[src/rtl/code_dumper_if.sv]
// Code RAM read port plus UART transmit handshake used by the code dumper.
// The dumper is the master: it drives the RAM address and the byte/pulse
// toward the UART, and receives the RAM data and the transmitter status.
interface code_dumper_if #(
  parameter int addrSize_code = 9
);
  logic [addrSize_code-1:0] addrCode;
  logic [7:0]               codeIn;
  logic [7:0]               data_tx;
  logic                     start_transmit;
  logic                     tx_ready;

  modport master (
    output addrCode,
    input  codeIn,
    output data_tx,
    output start_transmit,
    input  tx_ready
  );

  modport slave (
    input  addrCode,
    output codeIn,
    input  data_tx,
    input  start_transmit,
    output tx_ready
  );
endinterface

[src/rtl/code_dumper.sv]
// Code dumper: walks the code RAM from address 0 and streams each byte to the
// UART transmitter so the host can read back a loaded program. With
// stopOnNull set, the first 0x00 byte terminates the dump without being sent.
module code_dumper #(
  parameter int addrSize_code = 9,
  parameter bit stopOnNull    = 1'b1
) (
  input  logic                   sysClk,
  input  logic                   reset,
  input  logic                   start,
  code_dumper_if.master          codeBus,
  output logic                   busy,
  output logic                   done,
  output logic [addrSize_code:0] count
);

  typedef enum logic [2:0] {
    IDLE,
    FETCH,
    CHECK,
    SEND,
    WAIT_ACK,
    WAIT_TX,
    DONE
  } stateType;

  localparam logic [addrSize_code-1:0] lastAddr = {addrSize_code{1'b1}};

  stateType state;

  // Dump sequencer. CHECK also waits for tx_ready high so a pulse is never
  // issued while the transmitter is still busy (e.g. right after a reset
  // that cut a previous byte short).
  always_ff @(posedge sysClk or negedge reset) begin
    if (!reset) begin
      state                  <= IDLE;
      codeBus.addrCode       <= '0;
      codeBus.data_tx        <= 8'h00;
      codeBus.start_transmit <= 1'b0;
      busy                   <= 1'b0;
      done                   <= 1'b0;
      count                  <= '0;
    end else begin
      codeBus.start_transmit <= 1'b0;
      case (state)
        IDLE, DONE: begin
          if (start) begin
            codeBus.addrCode <= '0;
            count            <= '0;
            done             <= 1'b0;
            busy             <= 1'b1;
            state            <= FETCH;
          end
        end
        FETCH: begin
          state <= CHECK;
        end
        CHECK: begin
          if (stopOnNull && (codeBus.codeIn == 8'h00)) begin
            busy  <= 1'b0;
            done  <= 1'b1;
            state <= DONE;
          end else if (codeBus.tx_ready) begin
            codeBus.data_tx        <= codeBus.codeIn;
            codeBus.start_transmit <= 1'b1;
            state                  <= SEND;
          end
        end
        SEND: begin
          count <= count + 1'b1;
          state <= WAIT_ACK;
        end
        WAIT_ACK: begin
          if (!codeBus.tx_ready) begin
            state <= WAIT_TX;
          end
        end
        WAIT_TX: begin
          if (codeBus.tx_ready) begin
            if (codeBus.addrCode == lastAddr) begin
              busy  <= 1'b0;
              done  <= 1'b1;
              state <= DONE;
            end else begin
              codeBus.addrCode <= codeBus.addrCode + 1'b1;
              state            <= FETCH;
            end
          end
        end
        default: begin
          state <= IDLE;
        end
      endcase
    end
  end

endmodule

[src/flat_wrapper.sv]
// flat-port wrapper written by rule: the top's interface ports become plain ports
module code_dumper_flat 
#(
  parameter int addrSize_code = 9,
  parameter bit stopOnNull    = 1'b1
)
  (sysClk, reset, start, busy, done, count, codeBus_addrCode, codeBus_codeIn, codeBus_data_tx, codeBus_start_transmit, codeBus_tx_ready);
  code_dumper_if #(.addrSize_code(addrSize_code)) codeBus_i ();
  input  logic sysClk;
  input  logic reset;
  input  logic start;
  output logic busy;
  output logic done;
  output logic [addrSize_code:0] count;
  output wire logic [$bits(codeBus_i.addrCode)-1:0] codeBus_addrCode;
  input wire logic [$bits(codeBus_i.codeIn)-1:0] codeBus_codeIn;
  output wire logic [$bits(codeBus_i.data_tx)-1:0] codeBus_data_tx;
  output wire logic [$bits(codeBus_i.start_transmit)-1:0] codeBus_start_transmit;
  input wire logic [$bits(codeBus_i.tx_ready)-1:0] codeBus_tx_ready;
  assign codeBus_addrCode = codeBus_i.addrCode;
  assign codeBus_i.codeIn = codeBus_codeIn;
  assign codeBus_data_tx = codeBus_i.data_tx;
  assign codeBus_start_transmit = codeBus_i.start_transmit;
  assign codeBus_i.tx_ready = codeBus_tx_ready;
  code_dumper #(.addrSize_code(addrSize_code), .stopOnNull(stopOnNull)) u_core (.sysClk(sysClk), .reset(reset), .start(start), .codeBus(codeBus_i), .busy(busy), .done(done), .count(count));
endmodule
[config.mk]
export PLATFORM = asap7
export DESIGN_NAME = code_dumper_flat
export DESIGN_NICKNAME = d
export VERILOG_FILES = /design/src/rtl/code_dumper_if.sv /design/src/rtl/code_dumper.sv /design/src/flat_wrapper.sv
export SDC_FILE = /design/constraint.sdc
export NUM_CORES = 1
export LEC_CHECK = 0
export BUFFER_PORTS_ARGS = -buffer_cell BUFx2_ASAP7_75t_R
export CAP_MARGIN = 25
export CORE_MARGIN = 1.5
export CORE_UTILIZATION = 30
export CORNER = TC
export DETAILED_ROUTE_END_ITERATION = 8
export MAX_ROUTING_LAYER = M5
export PLACE_DENSITY = 0.53
export SLEW_MARGIN = 30
export SYNTH_ARGS = -nofsm -noshare
export SYNTH_HDL_FRONTEND = slang
export SYNTH_SLANG_ARGS = --single-unit
[constraint.sdc]
# times in ps, capacitances in fF
create_clock -name sysClk -period 270 [get_ports sysClk]
set_clock_uncertainty 10 [all_clocks]
set_input_delay 27 -clock sysClk [delete_from_list [all_inputs] [get_ports sysClk]]
set_output_delay 27 -clock sysClk [all_outputs]
set_load 10 [all_outputs]
[asap7_excerpts/config.mk]
# From asap7/config.mk (excerpt)
# The design's config.mk overrides what is set with ?=.
export DONT_USE_CELLS          = *x1p*_ASAP7* *xp*_ASAP7*
export DONT_USE_CELLS          += SDF* ICG*
export IO_PLACER_H             ?= M4
export IO_PLACER_V             ?= M5
export PLACE_DENSITY ?= 0.60
export MIN_ROUTING_LAYER       ?= M2
export MIN_CLK_ROUTING_LAYER   ?= M4
export MAX_ROUTING_LAYER       ?= M7
[asap7_excerpts/tech.lef]
# From asap7/lef/asap7_tech_1x_201209.lef (excerpt)
LAYER M2
  TYPE ROUTING ;
  DIRECTION HORIZONTAL ;
  WIDTH 0.018 ;
  PITCH 0.045 0.036 ;
END M2
LAYER M3
  TYPE ROUTING ;
  DIRECTION VERTICAL ;
  PITCH 0.036 ;
  WIDTH 0.018 ;
END M3
LAYER M4
  TYPE ROUTING ;
  DIRECTION HORIZONTAL ;
  PITCH 0.048 ;
  WIDTH 0.024 ;
END M4
LAYER M5
  TYPE ROUTING ;
  DIRECTION VERTICAL ;
  PITCH 0.048 ;
  WIDTH 0.024 ;
END M5
LAYER M6
  TYPE ROUTING ;
  DIRECTION HORIZONTAL ;
  PITCH 0.064 ;
  WIDTH 0.032 ;
END M6
LAYER M7
  TYPE ROUTING ;
  DIRECTION VERTICAL ;
  PITCH 0.064 ;
  WIDTH 0.032 ;
  TYPE ROUTING ;
  DIRECTION VERTICAL ;
END M7
# From asap7/lef/asap7sc7p5t_28_R_1x_220121a.lef (excerpt)
SITE asap7sc7p5t
  CLASS CORE ;
  SIZE 0.054 BY 0.270 ;
END asap7sc7p5t
[asap7_excerpts/setRC.tcl]
# From asap7/setRC.tcl (excerpt)
# Resistance in kohm and capacitance in fF, per um of wire. Final timing uses extracted values instead.
set_layer_rc -layer M2 -resistance 4.62311E-02 -capacitance 1.84542E-01
set_layer_rc -layer M3 -resistance 3.63251E-02 -capacitance 1.53955E-01
set_layer_rc -layer M4 -resistance 2.03083E-02 -capacitance 1.89434E-01
set_layer_rc -layer M5 -resistance 1.93005E-02 -capacitance 1.71593E-01
set_layer_rc -layer M6 -resistance 1.18619E-02 -capacitance 1.76146E-01
set_layer_rc -layer M7 -resistance 1.25311E-02 -capacitance 1.47030E-01
set_wire_rc -signal -resistance 3.23151E-02 -capacitance 1.73323E-01
set_wire_rc -clock -resistance 5.13971E-02 -capacitance 1.44549E-01
[asap7_excerpts/cells.lib]
/* An excerpt, not the whole library; the values are those that the flow read. It holds, for a
   selection of cell families, the type with the most instances after synthesis of the first run.
   Some cells of the worst setup path after layout of the first run are included. Delay tables are
   given for some arcs of that path, cut to the rows and columns near its slews and loads. Where
   several tables fit an arc's edges, the slowest sets its delay; tables that set no delay on this
   path are left out. Units and nominal conditions, the same in each file, are given once.
   Everything else is left out. */
/* asap7/lib/NLDM/asap7sc7p5t_AO_RVT_TT_nldm_211120.lib.gz */
library (asap7sc7p5t_AO_RVT_TT_nldm_211120) {
  delay_model : table_lookup;
  capacitive_load_unit (1,ff);
  leakage_power_unit : "1pW";
  time_unit : "1ps";
  voltage_unit : "1V";
  nom_temperature : 25;
  nom_voltage : 0.7;
  operating_conditions (PVT_0P7V_25C) {
    process : 1;
    temperature : 25;
    voltage : 0.7;
  }
  lu_table_template (delay_template_7x7_x1) {
    variable_1 : input_net_transition;
    variable_2 : total_output_net_capacitance;
  }
  cell (AO21x1_ASAP7_75t_R) {
    area : 0.08748;
    leakage_power () {
      value : 121.333;
    }
    pin (Y) {
      direction : output;
      function : "(A1 * A2) + (B)";
      timing () {
        related_pin : "B";
        timing_sense : positive_unate;
        timing_type : combinational;
        when : "(!A1 * A2)";
        cell_rise (delay_template_7x7_x1) {
          index_1 ("20, 40");
          index_2 ("0.72, 1.44");
          values ( \
            "18.483, 21.5831", \
            "22.6296, 25.7789" \
          );
        }
      }
    }
    pin (A1) {
      direction : input;
      capacitance : 0.556025;
    }
    pin (A2) {
      direction : input;
      capacitance : 0.57002;
    }
    pin (B) {
      direction : input;
      capacitance : 0.570737;
    }
  }
  cell (AO21x2_ASAP7_75t_R) {
    area : 0.10206;
    pin (Y) {
      direction : output;
      function : "(A1 * A2) + (B)";
      timing () {
        related_pin : "A2";
        timing_sense : positive_unate;
        timing_type : combinational;
        cell_rise (delay_template_7x7_x1) {
          index_1 ("5, 10, 20, 40");
          index_2 ("1.44, 2.88");
          values ( \
            "20.2713, 23.9387", \
            "21.8529, 25.5125", \
            "24.8748, 28.5894", \
            "30.2295, 33.9394" \
          );
        }
      }
    }
    pin (A1) {
      direction : input;
      capacitance : 0.556339;
    }
    pin (A2) {
      direction : input;
      capacitance : 0.5718;
    }
    pin (B) {
      direction : input;
      capacitance : 0.572446;
    }
  }
  cell (AO32x2_ASAP7_75t_R) {
    area : 0.13122;
    pin (Y) {
      direction : output;
      function : "(A1 * A2 * A3) + (B1 * B2)";
      timing () {
        related_pin : "A3";
        timing_sense : positive_unate;
        timing_type : combinational;
        when : "(A1 * A2 * B1 * !B2)";
        cell_rise (delay_template_7x7_x1) {
          index_1 ("40, 80");
          index_2 ("2.88, 5.76");
          values ( \
            "38.5337, 45.6352", \
            "43.8437, 51.0484" \
          );
        }
      }
    }
    pin (A1) {
      direction : input;
      capacitance : 0.508399;
    }
    pin (A2) {
      direction : input;
      capacitance : 0.416656;
    }
    pin (A3) {
      direction : input;
      capacitance : 0.463995;
    }
    pin (B1) {
      direction : input;
      capacitance : 0.444464;
    }
    pin (B2) {
      direction : input;
      capacitance : 0.401344;
    }
  }
}
/* asap7/lib/NLDM/asap7sc7p5t_INVBUF_RVT_TT_nldm_220122.lib.gz */
library (asap7sc7p5t_INVBUF_RVT_TT_nldm_211120) {
  cell (INVx1_ASAP7_75t_R) {
    area : 0.04374;
    leakage_power () {
      value : 51.1588;
    }
    pin (Y) {
      direction : output;
      function : "!A";
    }
    pin (A) {
      direction : input;
      capacitance : 0.619928;
    }
  }
}
/* asap7/lib/NLDM/asap7sc7p5t_SEQ_RVT_TT_nldm_220123.lib */
library (asap7sc7p5t_SEQ_RVT_TT_nldm_220123) {
  lu_table_template (delay_template_7x7) {
    variable_1 : input_net_transition;
    variable_2 : total_output_net_capacitance;
  }
  cell (DFFASRHQNx1_ASAP7_75t_R) {
    area : 0.37908;
    leakage_power () {
      value : 288.555;
    }
    pin (QN) {
      direction : output;
      function : "IQN";
      timing () {
        related_pin : "CLK";
        timing_sense : non_unate;
        timing_type : rising_edge;
        cell_fall (delay_template_7x7) {
          index_1 ("20, 40");
          index_2 ("0.72, 1.44, 2.88");
          values ( \
            "57.3852, 63.2169, 72.3062", \
            "63.0432, 68.8819, 77.9739" \
          );
        }
      }
    }
    pin (CLK) {
      direction : input;
      capacitance : 0.462899;
    }
    pin (D) {
      direction : input;
      capacitance : 0.561679;
    }
    pin (RESETN) {
      direction : input;
      capacitance : 0.73979;
    }
    pin (SETN) {
      direction : input;
      capacitance : 1.07945;
    }
    ff (IQN,IQNN) {
      clear : "!SETN";
      clocked_on : "CLK";
      next_state : "!D";
      preset : "!RESETN";
    }
  }
}
/* asap7/lib/NLDM/asap7sc7p5t_SIMPLE_RVT_TT_nldm_211120.lib.gz */
library (asap7sc7p5t_SIMPLE_RVT_TT_nldm_211120) {
  lu_table_template (delay_template_7x7_x1) {
    variable_1 : input_net_transition;
    variable_2 : total_output_net_capacitance;
  }
  cell (NOR3x1_ASAP7_75t_R) {
    area : 0.16038;
    pin (Y) {
      direction : output;
      function : "(!A * !B * !C)";
      timing () {
        related_pin : "B";
        timing_sense : negative_unate;
        timing_type : combinational;
        cell_rise (delay_template_7x7_x1) {
          index_1 ("20, 40, 80");
          index_2 ("2.88, 5.76");
          values ( \
            "24.1091, 35.5244", \
            "28.8839, 40.5982", \
            "35.6285, 49.553" \
          );
        }
      }
    }
    pin (A) {
      direction : input;
      capacitance : 1.31584;
    }
    pin (B) {
      direction : input;
      capacitance : 1.27821;
    }
    pin (C) {
      direction : input;
      capacitance : 1.2352;
    }
  }
  cell (OR5x1_ASAP7_75t_R) {
    area : 0.11664;
    pin (Y) {
      direction : output;
      function : "(A) + (B) + (C) + (D) + (E)";
      timing () {
        related_pin : "D";
        timing_sense : positive_unate;
        timing_type : combinational;
        cell_fall (delay_template_7x7_x1) {
          index_1 ("20, 40, 80");
          index_2 ("1.44, 2.88");
          values ( \
            "52.3726, 59.6515", \
            "55.9351, 63.1926", \
            "61.5112, 68.937" \
          );
        }
      }
    }
    pin (A) {
      direction : input;
      capacitance : 0.516661;
    }
    pin (B) {
      direction : input;
      capacitance : 0.469667;
    }
    pin (C) {
      direction : input;
      capacitance : 0.468006;
    }
    pin (D) {
      direction : input;
      capacitance : 0.468636;
    }
    pin (E) {
      direction : input;
      capacitance : 0.505944;
    }
  }
}
# ---- After elaboration in Yosys (flattened, before gate mapping)
# Index checks and enable logic that the tools add are counted.
dict set report word_totals {
  regBits 33
  wordCells 61
  in_bits 12
  out_inout_bits 30
}
dict set report op_classes {
  bitwise_logic 1
  n_mux 26
  n_addsub 2
  n_reduce_logical 11
  eq_ne 14
}
# operator n
set op_table {}
lappend op_table {{$mux W9} 3}
lappend op_table {{$pmux W10 S2} 1}
lappend op_table {{$mux W3} 6}
lappend op_table {{$pmux W3 S6} 1}
lappend op_table {{$pmux W9 S2} 1}
lappend op_table {{$mux W1} 11}
lappend op_table {{$add A10 B1 Y10 const B} 1}
lappend op_table {{$mux W10} 1}
lappend op_table {{$add A9 B1 Y9 const B} 1}
lappend op_table {{$eq A3 B3 Y1 const B} 3}
lappend op_table {{$eq A9 B9 Y1 const B} 1}
lappend op_table {{$logic_not A8 Y1} 1}
lappend op_table {{$ne A2 B2 Y1 const B} 4}
lappend op_table {{$reduce_and A4 Y1} 2}
lappend op_table {{$eq A3 B2 Y1 const B} 2}
lappend op_table {{$pmux W1 S3} 2}
lappend op_table {{$reduce_and A5 Y1} 1}
lappend op_table {{$ne A2 B1 Y1 const B} 2}
lappend op_table {{$reduce_bool A2 Y1} 2}
lappend op_table {{$eq A3 B1 Y1 const B} 1}
lappend op_table {{$logic_not A3 Y1} 1}
lappend op_table {{$ne A3 B2 Y1 const B} 1}
lappend op_table {{$reduce_and A3 Y1} 1}
lappend op_table {{$reduce_bool A3 Y1} 1}
lappend op_table {{other kinds (3)} 3}

# ---- Logic depth before layout (Yosys ltp)
# Gate-level depths: netlist of the first run.
dict set report logic_depth {
  depth_word 4
  ltp_mapped 8
  ltp_nobuf 5
}

# ---- Worst setup path after synthesis of the first run
# Ideal clock, no wire load.
dict set report synth_path {
  path_kind {reg-to-reg}
  from {register u_core.state[1]}
  to {register u_core.codeBus.addrCode[1] (netlist name)}
  setup_time_ps 8.7
  arrival_time_ps 254.9
  synth_period_minus_slack_ps 273.6
  t_required_ps 251.3
  n_path_buf 3
  stages_incl_launch_ff 9
  setup_slack_ps -3.6
  cell_sequence {DFFASRHQNx1 -> BUFx6f -> XOR2x1 -> OR3x1 -> BUFx6f -> AO32x1 -> BUFx6f -> AO21x1 -> AO21x2}
}
dict set report synth_via {
  elab_chain_len 4
  elab_cells_between_ends 10
  cone_classes {5 x eq/ne; 1 x mux; 4 x reduce/logical}
}
# element line
set synth_rtl {}
lappend synth_rtl {{start: declaration} code_dumper.sv:29} ;# stateType state;
lappend synth_rtl {{start signal: assignment} code_dumper.sv:36} ;# state <= IDLE;
lappend synth_rtl {{start signal: assignment} code_dumper.sv:52} ;# state <= FETCH;
lappend synth_rtl {{start signal: assignment} code_dumper.sv:56} ;# state <= CHECK;
lappend synth_rtl {{$eq A3 B3 Y1 or $logic_not A3 Y1 (tied branches)} code_dumper.sv:45} ;# case (state)
lappend synth_rtl {{$reduce_or A2 Y1} code_dumper.sv:45}
lappend synth_rtl {{$ne A2 B2 Y1 (no line) or $reduce_bool A2 Y1 (tied branches)} n/a}
lappend synth_rtl {{$reduce_and A4 Y1 (no line)} n/a}
# Several ways; a longest one is shown, not always the timed one.
# A chain may end at the register's enable or synchronous reset.

# ---- Worst setup path after layout of the first run
dict set report layout_path {
  from {register u_core.codeBus.addrCode[6] (netlist name)}
  to {register u_core.codeBus.addrCode[1] (netlist name)}
}
dict set report layout_via {
  elab_chain_len 3
}
# element line
set layout_rtl {}
lappend layout_rtl {{$eq A9 B9 Y1} code_dumper.sv:80} ;# if (codeBus.addrCode == lastAddr) begin
lappend layout_rtl {{$ne A2 B2 Y1 (no line)} n/a}
lappend layout_rtl {{$reduce_and A4 Y1 (no line)} n/a}
# No other way between the ends.

# ---- The excerpt's cells in the synthesized netlist of the first run
# cell n total_area_um2
set synth_cell_usage {}
lappend synth_cell_usage {INVx1 36 1.575}
lappend synth_cell_usage {DFFASRHQNx1 33 12.510}
lappend synth_cell_usage {AO21x1 23 2.012}
lappend synth_cell_usage {AO21x2 7 0.714}
lappend synth_cell_usage {OR5x1 3 0.350}
lappend synth_cell_usage {NOR3x1 1 0.160}
lappend synth_cell_usage {{other types (26)} 103 10.541}
lappend synth_cell_usage {{all cells} 206 27.862}

# ---- Worst setup path after layout of the first run, arc by arc
# With extracted wires. A load is pins plus wire; the timer also models wire resistance, so a delay can differ from the table's value at that load.
dict set report layout_launch {
  path_kind {reg-to-reg}
  launch_clk_at_ps 52.0
}
# cell arc edge_in_out wire_delay_in_ps in_slew_ps fanout load_fF cell_delay_ps out_arrival_ps
set layout_arcs {}
lappend layout_arcs {DFFASRHQNx1 CLK->QN rise->fall 0.0 32.4 2 1.75 68.6 120.6}
lappend layout_arcs {OR5x1 D->Y fall->fall 0.3 30.5 2 1.99 57.0 177.8}
lappend layout_arcs {NOR3x1 B->Y fall->rise 0.1 26.0 3 3.39 27.5 205.4}
lappend layout_arcs {AO32x2 A3->Y rise->rise 0.2 41.8 8 5.61 45.0 250.7}
lappend layout_arcs {AO21x1 B->Y rise->rise 0.8 34.5 1 0.67 21.2 272.7}
lappend layout_arcs {AO21x2 A2->Y rise->rise 0.0 10.6 1 0.62 19.9 292.7}
dict set report layout_capture {
  arrival_time_ps 292.7
  t_required_ps 295.7
  setup_slack_ps 3.0
}

==> results of run 1 <==
final cells by class:
class                   count  area, µm²  share of cell area [%]
multi-input cells         124       12.6                    33.4
flip-flops and latches     33       12.5                    33.1
repair buffers             87       6.87                    18.2
well taps                  70       2.04                    5.41
inverters                  37       1.66                    4.40
tie cells                  33       1.44                    3.82
clock buffers               7      0.612                    1.62
cell usage in the layout, fill, tap and decap left out, drive strengths merged:
cell type  count
AND2           9
AND3           8
AND4           3
AND5           1
AO21          30
AO221          2
AO32           3
AOI21          1
AOI211         2
AOI221         1
BUF           94
DFFASRHQN     33
INV           37
MAJ            1
NAND2          4
NOR2          11
NOR3           1
OA21          10
OA211          2
OAI21         10
OR2            5
OR3           10
OR4            6
OR5            3
TIEHI         33
XOR2           1
metrics by stage:
step	power [µW]	setup TNS [ps]
after floorplan	589	-12.5
after global placement	667	-7.43
after detailed placement	667	-23.9
after CTS	764	0
after global routing	789	-2.80
final	759	0
final timing paths:
check	start	endpoint	slack, ps	cells after the start
worst max register to register	u_core.codeBus.addrCode[6]	u_core.codeBus.addrCode[1]	3	5
worst max-delay path	u_core.codeBus.addrCode[6]	u_core.codeBus.addrCode[1]	3	5
max in group asynchronous	reset	u_core.codeBus.addrCode[1]	217	2
worst min-delay path	reset	u_core.codeBus.start_transmit	2	2
min in group sysClk	codeBus_tx_ready	u_core.codeBus.start_transmit	14	3
worst min register to register	u_core.busy	u_core.busy	47	1
cells by family after synthesis:
family                   synth area share (%)
buffers and inverters                    10.2
XOR/XNOR                                0.628
flip-flops                               44.9
other                                   0.157
AND/OR/NAND/NOR                          20.5
AO/OA/AOI/OAI                            23.2
adder cells (fa/ha/maj)                 0.471
routing by layer:
metal | track usage, % | share of wire (%) | vias up
M1 | - | - | 890
M2 | 10.1 | 40 | 1195
M3 | 9.39 | 49 | 90
M4 | 1.20 | 5.7 | 34
M5 | 2.00 | 5.2 | 0
M6 | - | 0 | 0
M7 | - | 0 | -
worst register-to-register path, stage delays in order (launching register included):
cell and delay [ps]:
DFFASRHQNx1 69, OR5x1 57, NOR3x1 28, AO32x2 45, AO21x1 22, AO21x2 20
state kept, by name, indices dropped and copies added, names as in the netlist:
name / cells
u_core.state: 3
u_core.done: 1
u_core.busy: 1
u_core.codeBus.data_tx: 8
u_core.codeBus.start_transmit: 1
u_core.count: 10
u_core.codeBus.addrCode: 9
what timing repair did:
item | in CTS | in global routing
setup buffers | 2 | 0
hold buffers | 16 | 2
setup endpoints to repair | 13 | 9
pin swaps | 0 | 8
hold endpoints to repair | 42 | 2
gates resized for setup | 4 | 1
power by group through the flow:
stage	Sequential [µW]	Combinational [µW]	Clock, µW
floorplan	194	395	0
global placement	201	466	0
detailed placement	201	466	0
CTS	195	484	85.3
global route	198	502	89.1
finish	195	481	83.2
==> results.json, run 1 <==
{
  "yosysMostFrequentCell": "INVx1",
  "fp-row-count": 35,
  "crit_arrival_ps": 293,
  "diodes": 0,
  "pwr-share-clk_pct": 11.0,
  "io_pins": 42,
  "power_leakage_uw": 0.0294,
  "synth-seq-cells": 33,
  "synth_ff_type": "DFFASRHQNx1",
  "drc": 0,
  "cts-root-buf": "BUFx2",
  "peakVddDrop_v": 0.00675,
  "viasPerCell": 5.65,
  "p_int_uw": 395,
  "drt_wl_total_um": 600,
  "worstSetupPathType": "flop to flop",
  "port_buffers": 41,
  "worstPathRequired_ps": 296,
  "grt_setup_unrepaired": "true",
  "path_max_fanout": 8,
  "power_frac_seq_pct": 25.7,
  "fin_ws_ps": 3.01,
  "cts.sinks": 33,
  "grt_usage_pct": 6.07,
  "fillers": 496,
  "place.gp.congestion": 0.540,
  "power_frac_comb_pct": 63.3,
  "die_y_um": 12.6,
  "yosys-top-cells-area": "DFFASRHQNx1, AO21x1, INVx1",
  "synth-seq-area-share_pct": 44.9,
  "place_hpwl_um": 454,
  "synth_top_cell_by_area": "DFFASRHQNx1",
  "syn_area_per_cell_um2": 0.135,
  "grt_start_max_net_pins": 34,
  "swShare_pct": 47.9,
  "nNetsFinal": 333,
  "routedLengthm2_um": 240,
  "drv_cap": 0,
  "period_share_pct": 98.9,
  "clockBufferDepth": 2,
  "placed_cell_area_um2": 35.4,
  "cp_slowest_cell": "DFFASRHQNx1",
  "setup_violations": 0,
  "path_cells": "OR5x1 > NOR3x1 > AO32x2 > AO21x1 > AO21x2",
  "cts_tree": "built",
  "cp-start-kind": "flop",
  "grt_pass1_vias": 2127,
  "p_per_area_mw_per_mm2": 20100,
  "netlist_instances": 206,
  "fp.dieW_um": 12.6,
  "cts_made_buffers": 5,
  "power.switching_uw": 363,
  "first_pass_iters": 3,
  "worst_slew_pin_slew_ps": 145,
  "yosys-top-cells-count": "INVx1, DFFASRHQNx1, AO21x1",
  "htree_levels": 2,
  "core_area_um2": 90.8,
  "antenna_left": 0,
  "max_freq_mhz": 3750,
  "crit_buf_inv": 0,
  "final_cells": 391,
  "overflow": 0,
  "start_util_pct": 30.7,
  "drtIter0Drc": 15,
  "endpoint_kind": "flop",
  "worst_path_largest_cell_delay_ps": 69,
  "finalMaxSlewViolations": 0,
  "hold_violations": 0,
  "via_count": 2209,
  "area_growth_pct": 35.5,
  "drive_gt1_share_pct": 41.4,
  "grt_pass1_wl_um": 975,
  "hp-class": "input port to asynchronous set/reset pin",
  "async_flop_share_pct": 100,
  "clkTransAtPathRegs_ps": 32,
  "post_drt_wl_per_cell_um": 1.53,
  "post-route-util_pct": 41.6,
  "place_inst": 364,
  "synth.top_cell.area_share_pct": 44.9,
  "critical_path.top_delay_family": "compound AO/OA/AOI/OAI gates",
  "slew_headroom_pct": 54.8,
  "min_period_ps": 267,
  "dieArea_um2": 160,
  "outcome": "finished clean",
  "clk-insertion-delay-late_ps": 52,
  "yosysUniqueCellTypes": 32,
  "stdcell_area_um2": 37.7,
  "ys_warn_count": 1,
  "dr_wl_m4_um": 34,
  "whs_ps": 1.89,
  "pre_cts_ws_ps": -3.87,
  "syn_area_um2": 27.9,
  "dr_wl_m3_um": 294
}
Note: power is estimated with default switching activity, not from simulation.
==> run 2: changes to the inputs <==
CELL_PAD_IN_SITES_DETAIL_PLACEMENT = 1   (was not set)
CELL_PAD_IN_SITES_GLOBAL_PLACEMENT = 2   (was not set)
PLACE_DENSITY = 0.73   (was 0.53)
==> run 2 against run 1 <==
Against the previous run: the flow now finishes with violations (negative setup slack); largest power group unchanged; sequential power is essentially flat; critical path depth stayed put; hold slack got worse by 1.9 ps; critical path type unchanged; core utilization up 1.4 points; sequential share of layout area fell by 1.1 points; largest cell class unchanged; maximum frequency decreased by 1.2%; count of clock-buffer cells in the layout is 1 higher; non-clock buffer count up 11; register-to-register slack got worse by 3 ps.
==> results.json, run 2 (synthesized netlist as in run 1, its figures left out) <==
{
  "outcome": "finished, violations left",
  "violations": "negative setup slack",
  "reg_top3": "u_core.count x10, u_core.codeBus.addrCode x9, u_core.codeBus.data_tx x8",
  "core_area_um2": 90.8,
  "worst_slew_pin_slew_ps": 150,
  "path_cells": "INVx1 > OR4x1 > AO32x2 > AND2x2 > AO21x2",
  "ff_latch_area_um2": 12.5,
  "post-route-util_pct": 43.0,
  "fin_tns_setup_ps": -0.557,
  "hold_violations": 0,
  "post_drt_wl_per_cell_um": 1.68,
  "worstSetupPathType": "flop to flop",
  "peakVddDrop_v": 0.00580,
  "finalMaxSlewViolations": 0,
  "final_cell_mix": "BUFx2, BUFx3, INVx1",
  "diodes": 0,
  "cp-start-kind": "flop",
  "drtIter0Drc": 28,
  "regToRegStartpoint": "u_core.state[1]",
  "antenna_left": 0,
  "via_count": 2360,
  "critical_path.top_delay_family": "compound AO/OA/AOI/OAI gates",
  "cts.sinks": 33,
  "fillers": 627,
  "largest_reg_flops": 10,
  "drv_cap": 0,
  "port_buffers": 41,
  "setup.worst_path.start": "u_core.state[1]",
  "first_pass_iters": 3,
  "path_max_fanout": 8,
  "die_y_um": 12.6,
  "grt_setup_unrepaired": "true",
  "overflow": 0,
  "cts-root-buf": "BUFx2",
  "whs_ps": 0.0142,
  "total_power_uw": 813,
  "viasPerCell": 5.86,
  "htree_levels": 2,
  "clk-insertion-delay-late_ps": 52,
  "worstPathRequired_ps": 309,
  "place.gp.congestion": 0.544,
  "cts_made_buffers": 5,
  "mostFrequentLayoutCell": "BUFx2",
  "drt_wl_total_um": 676,
  "fp.dieW_um": 12.6,
  "endpoint_kind": "flop",
  "p_per_area_mw_per_mm2": 20800,
  "place_hpwl_um": 489,
  "grt_pass1_vias": 2299,
  "setup_violations": 2,
  "multi_input_area_um2": 12.7,
  "period_share_pct": 100,
  "drive_gt1_share_pct": 43.5,
  "max_freq_mhz": 3700,
  "fp-row-count": 35,
  "min_period_ps": 270,
  "area_growth_pct": 40.2,
  "nNetsFinal": 344,
  "fin_ws_ps": -0.354,
  "power_leakage_uw": 0.0316,
  "crit_arrival_ps": 309,
  "grt_pass1_wl_um": 1100,
  "cts_tree": "built",
  "cp_slowest_cell": "DFFASRHQNx1",
  "clockBufferDepth": 2,
  "clkTransAtPathRegs_ps": 33,
  "hp-class": "input port to asynchronous set/reset pin",
  "slew_headroom_pct": 53.0,
  "start_util_pct": 30.7,
  "io_pins": 42,
  "worst_path_largest_cell_delay_ps": 71,
  "grt_start_max_net_pins": 34,
  "grt_usage_pct": 6.83,
  "drc": 0,
  "dieArea_um2": 160,
  "crit_buf_inv": 1,
  "largest_register": "u_core.count"
}
[run 2: changes by cell type in the layout (fill, tap and decap cells not counted), sizes merged]
cell | previous run | this run
BUF | 94 | 106
[run 2: layout make-up]
cell class	count	area share [%]
clock buffers	8	2.16
inverters	37	4.22
multi-input cells	124	32.5
flip-flops and latches	33	32.0
well taps	70	5.23
tie cells	33	3.70
repair buffers	98	20.2
[run 2: worst paths after layout]
kind                                                  to  slack (ps)  cells after the start
max                           u_core.codeBus.addrCode[0]        -0.4                      5
min                        u_core.codeBus.start_transmit        0.01                      2
max reg2reg                   u_core.codeBus.addrCode[0]        -0.4                      5
min reg2reg                                  u_core.busy          49                      1
max in group asynchronous     u_core.codeBus.addrCode[5]         213                      2
min in group sysClk        u_core.codeBus.start_transmit          12                      3
[run 2: where the power goes]
| group | total, µW | internal (µW) | leakage (µW) | switching [µW] |
|---|---|---|---|---|
| sequential | 192 | 165 | 0.00512 | 26.8 |
| combinational | 517 | 218 | 0.0255 | 299 |
| clock | 105 | 53.3 | 0.00102 | 51.3 |
[run 2: what timing repair did]
item / CTS / global route
setup buffers: 8 / 5
gates cloned: 0 / 0
setup endpoints to repair: 15 / 13
hold endpoints to repair: 42 / 0
gates resized for setup: 4 / 2
pin swaps: 2 / 3
hold buffers: 18 / 0
[run 2: routing by layer]
layer / global-route usage (%) / routed length [µm]
M4: 1.23 / 30
M2: 11.0 / 262
M7: - / 0
M5: 2.12 / 31
M3: 11.1 / 351
M6: - / 0
[run 2: metrics by stage]
| stage | instance area, µm² | worst slack, ps | std cells |
|---|---|---|---|
| floorplan | 29.3 | -1.83 | 238 |
| global placement | 35.5 | -2.70 | 364 |
| detailed placement | 35.5 | -3.09 | 364 |
| CTS | 38.5 | 1.18 | 398 |
| global route | 39.1 | -7.14 | 403 |
| finish | 39.1 | -0.354 | 403 |
==> run 3: changes to the inputs <==
CTS_BUF_LIST = BUFx16f_ASAP7_75t_R   (was not set)
==> run 3 against run 2 <==
Against the previous run: the flow still finishes with violations (negative setup slack); sequential share of layout area up 0.73 points; non-clock buffer count down 22; flip-flop and latch count unchanged; largest cell class unchanged; first-iteration DRC count up 39%; hold slack better by 0.60 ps; critical path depth down 1; wire length down 6.4%; register-to-register slack worse by 2 ps; power up 8.4%; die area unchanged; design area down 2.2%.
==> results.json, run 3 (synthesized netlist as in run 1, its figures left out) <==
{
  "cts_tree": "built",
  "power.switching_uw": 382,
  "mostFrequentLayoutCell": "BUFx2",
  "fp.dieW_um": 12.6,
  "area_growth_pct": 37.1,
  "hold_violations": 0,
  "cp_slowest_cell": "DFFASRHQNx1",
  "grt_start_max_net_pins": 34,
  "grt_pass1_vias": 2148,
  "power_leakage_uw": 0.0308,
  "period_share_pct": 101,
  "viasPerCell": 5.78,
  "crit_arrival_ps": 295,
  "path_max_fanout": 8,
  "post-route-util_pct": 42.0,
  "overflow": 0,
  "fin_ws_ps": -2.49,
  "worstPathRequired_ps": 293,
  "slew_headroom_pct": 52.9,
  "die_y_um": 12.6,
  "largest_register": "u_core.count",
  "hp-class": "input port to asynchronous set/reset pin",
  "endpoint_kind": "flop",
  "path_cells": "OR4x1 > AO32x2 > AO21x1 > AO21x2",
  "fp-row-count": 35,
  "max_freq_mhz": 3670,
  "drt_wl_total_um": 633,
  "violations": "negative setup slack",
  "power_frac_comb_pct": 55.5,
  "place_hpwl_um": 489,
  "drv_cap": 0,
  "cts.sinks": 33,
  "largest_reg_flops": 10,
  "clkTransAtPathRegs_ps": 10,
  "port_buffers": 41,
  "worst_slew_pin_slew_ps": 151,
  "reg_top3": "u_core.count x10, u_core.codeBus.addrCode x9, u_core.codeBus.data_tx x8",
  "cts_made_buffers": 5,
  "antenna_left": 0,
  "p_int_uw": 499,
  "dr_wl_m3_um": 312,
  "peakVddDrop_v": 0.00588,
  "worst_path_largest_cell_delay_ps": 84,
  "placed_cell_area_um2": 35.5,
  "setup_violations": 6,
  "htree_levels": 2,
  "grt_pass1_wl_um": 1040,
  "place.gp.congestion": 0.544,
  "post_drt_wl_per_cell_um": 1.66,
  "outcome": "finished, violations left",
  "worstSetupPathType": "flop to flop",
  "crit_buf_inv": 0,
  "io_pins": 42,
  "routedLengthm2_um": 256,
  "critical_path.top_delay_family": "compound AO/OA/AOI/OAI gates",
  "drtIter0Drc": 39,
  "swShare_pct": 43.4,
  "cp-start-kind": "flop",
  "clockBufferDepth": 2,
  "min_period_ps": 272,
  "dieArea_um2": 160,
  "grt_usage_pct": 6.44,
  "grt_setup_unrepaired": "true",
  "nNetsFinal": 322,
  "via_count": 2204,
  "finalMaxSlewViolations": 0,
  "dr_wl_m4_um": 33,
  "first_pass_iters": 2,
  "stdcell_area_um2": 38.2,
  "p_per_area_mw_per_mm2": 23100,
  "final_cell_mix": "BUFx2, INVx1, DFFASRHQNx1, TIEHIx1, BUFx3",
  "start_util_pct": 30.7,
  "whs_ps": 0.612,
  "drc": 0,
  "diodes": 0,
  "core_area_um2": 90.8,
  "power_frac_seq_pct": 22.6,
  "cts-root-buf": "BUFx16f",
  "clk-insertion-delay-late_ps": 40,
  "drive_gt1_share_pct": 38.9,
  "pwr-share-clk_pct": 22.0
}
run 3: repair_timing:
item | CTS | global route
hold buffers | 4 | 0
hold endpoints to repair | 4 | 0
pin swaps | 0 | 4
setup buffers | 0 | 5
gates resized for setup | 4 | 1
cloned | 0 | 0
setup endpoints to repair | 13 | 15
run 3: stage by stage:
stage | setup WS (ps) | TNS [ps] | std cells | total power [µW]
after global routing | -6.83 | -79.5 | 381 | 918
final | -2.49 | -9.95 | 381 | 882
after floorplan | -1.83 | -12.5 | 238 | 589
after detailed placement | -3.09 | -17.4 | 364 | 672
after CTS | 0.167 | 0 | 376 | 874
after global placement | -2.70 | -5.15 | 364 | 669
run 3: worst paths after layout:
check / startpoint / slack (ps) / to / depth (start not counted)
max in group asynchronous: reset / 214 / u_core.codeBus.addrCode[5] / 1
min: reset / 0.6 / u_core.codeBus.data_tx[3] / 1
min reg2reg: u_core.busy / 51 / u_core.busy / 1
min in group sysClk: codeBus_codeIn[2] / 1 / u_core.codeBus.data_tx[2] / 2
max: u_core.state[2] / -2 / u_core.codeBus.addrCode[5] / 4
max reg2reg: u_core.state[2] / -2 / u_core.codeBus.addrCode[5] / 4
run 3: layer usage:
layer  vias up  share of wire (%)  track usage [%]
M7           -                  0                -
M6           0                  0                -
M5           0                4.7             2.10
M4          38                5.2             1.23
M3          82                 49             9.73
M2        1216                 40             11.1
M1         868                  -                -
run 3: cell type report:
type                            count  area (µm²)
Sequential cell                    33        12.5
Tie cell                           33        1.44
Tap cell                           70        2.04
Clock buffer                        5        1.60
Timing Repair Buffer               76        6.11
Inverter                           37        1.65
Clock inverter                      3       0.160
Multi-Input combinational cell    124        12.7
Fill cell                         610        52.6
run 3: power by group through the flow:
| stage | Clock, µW | Combinational, µW | Sequential [µW] |
|---|---|---|---|
| after global placement | 0 | 469 | 200 |
| after detailed placement | 0 | 472 | 200 |
| after global routing | 203 | 512 | 203 |
| after floorplan | 0 | 395 | 194 |
| final | 194 | 489 | 199 |
| after CTS | 196 | 478 | 199 |
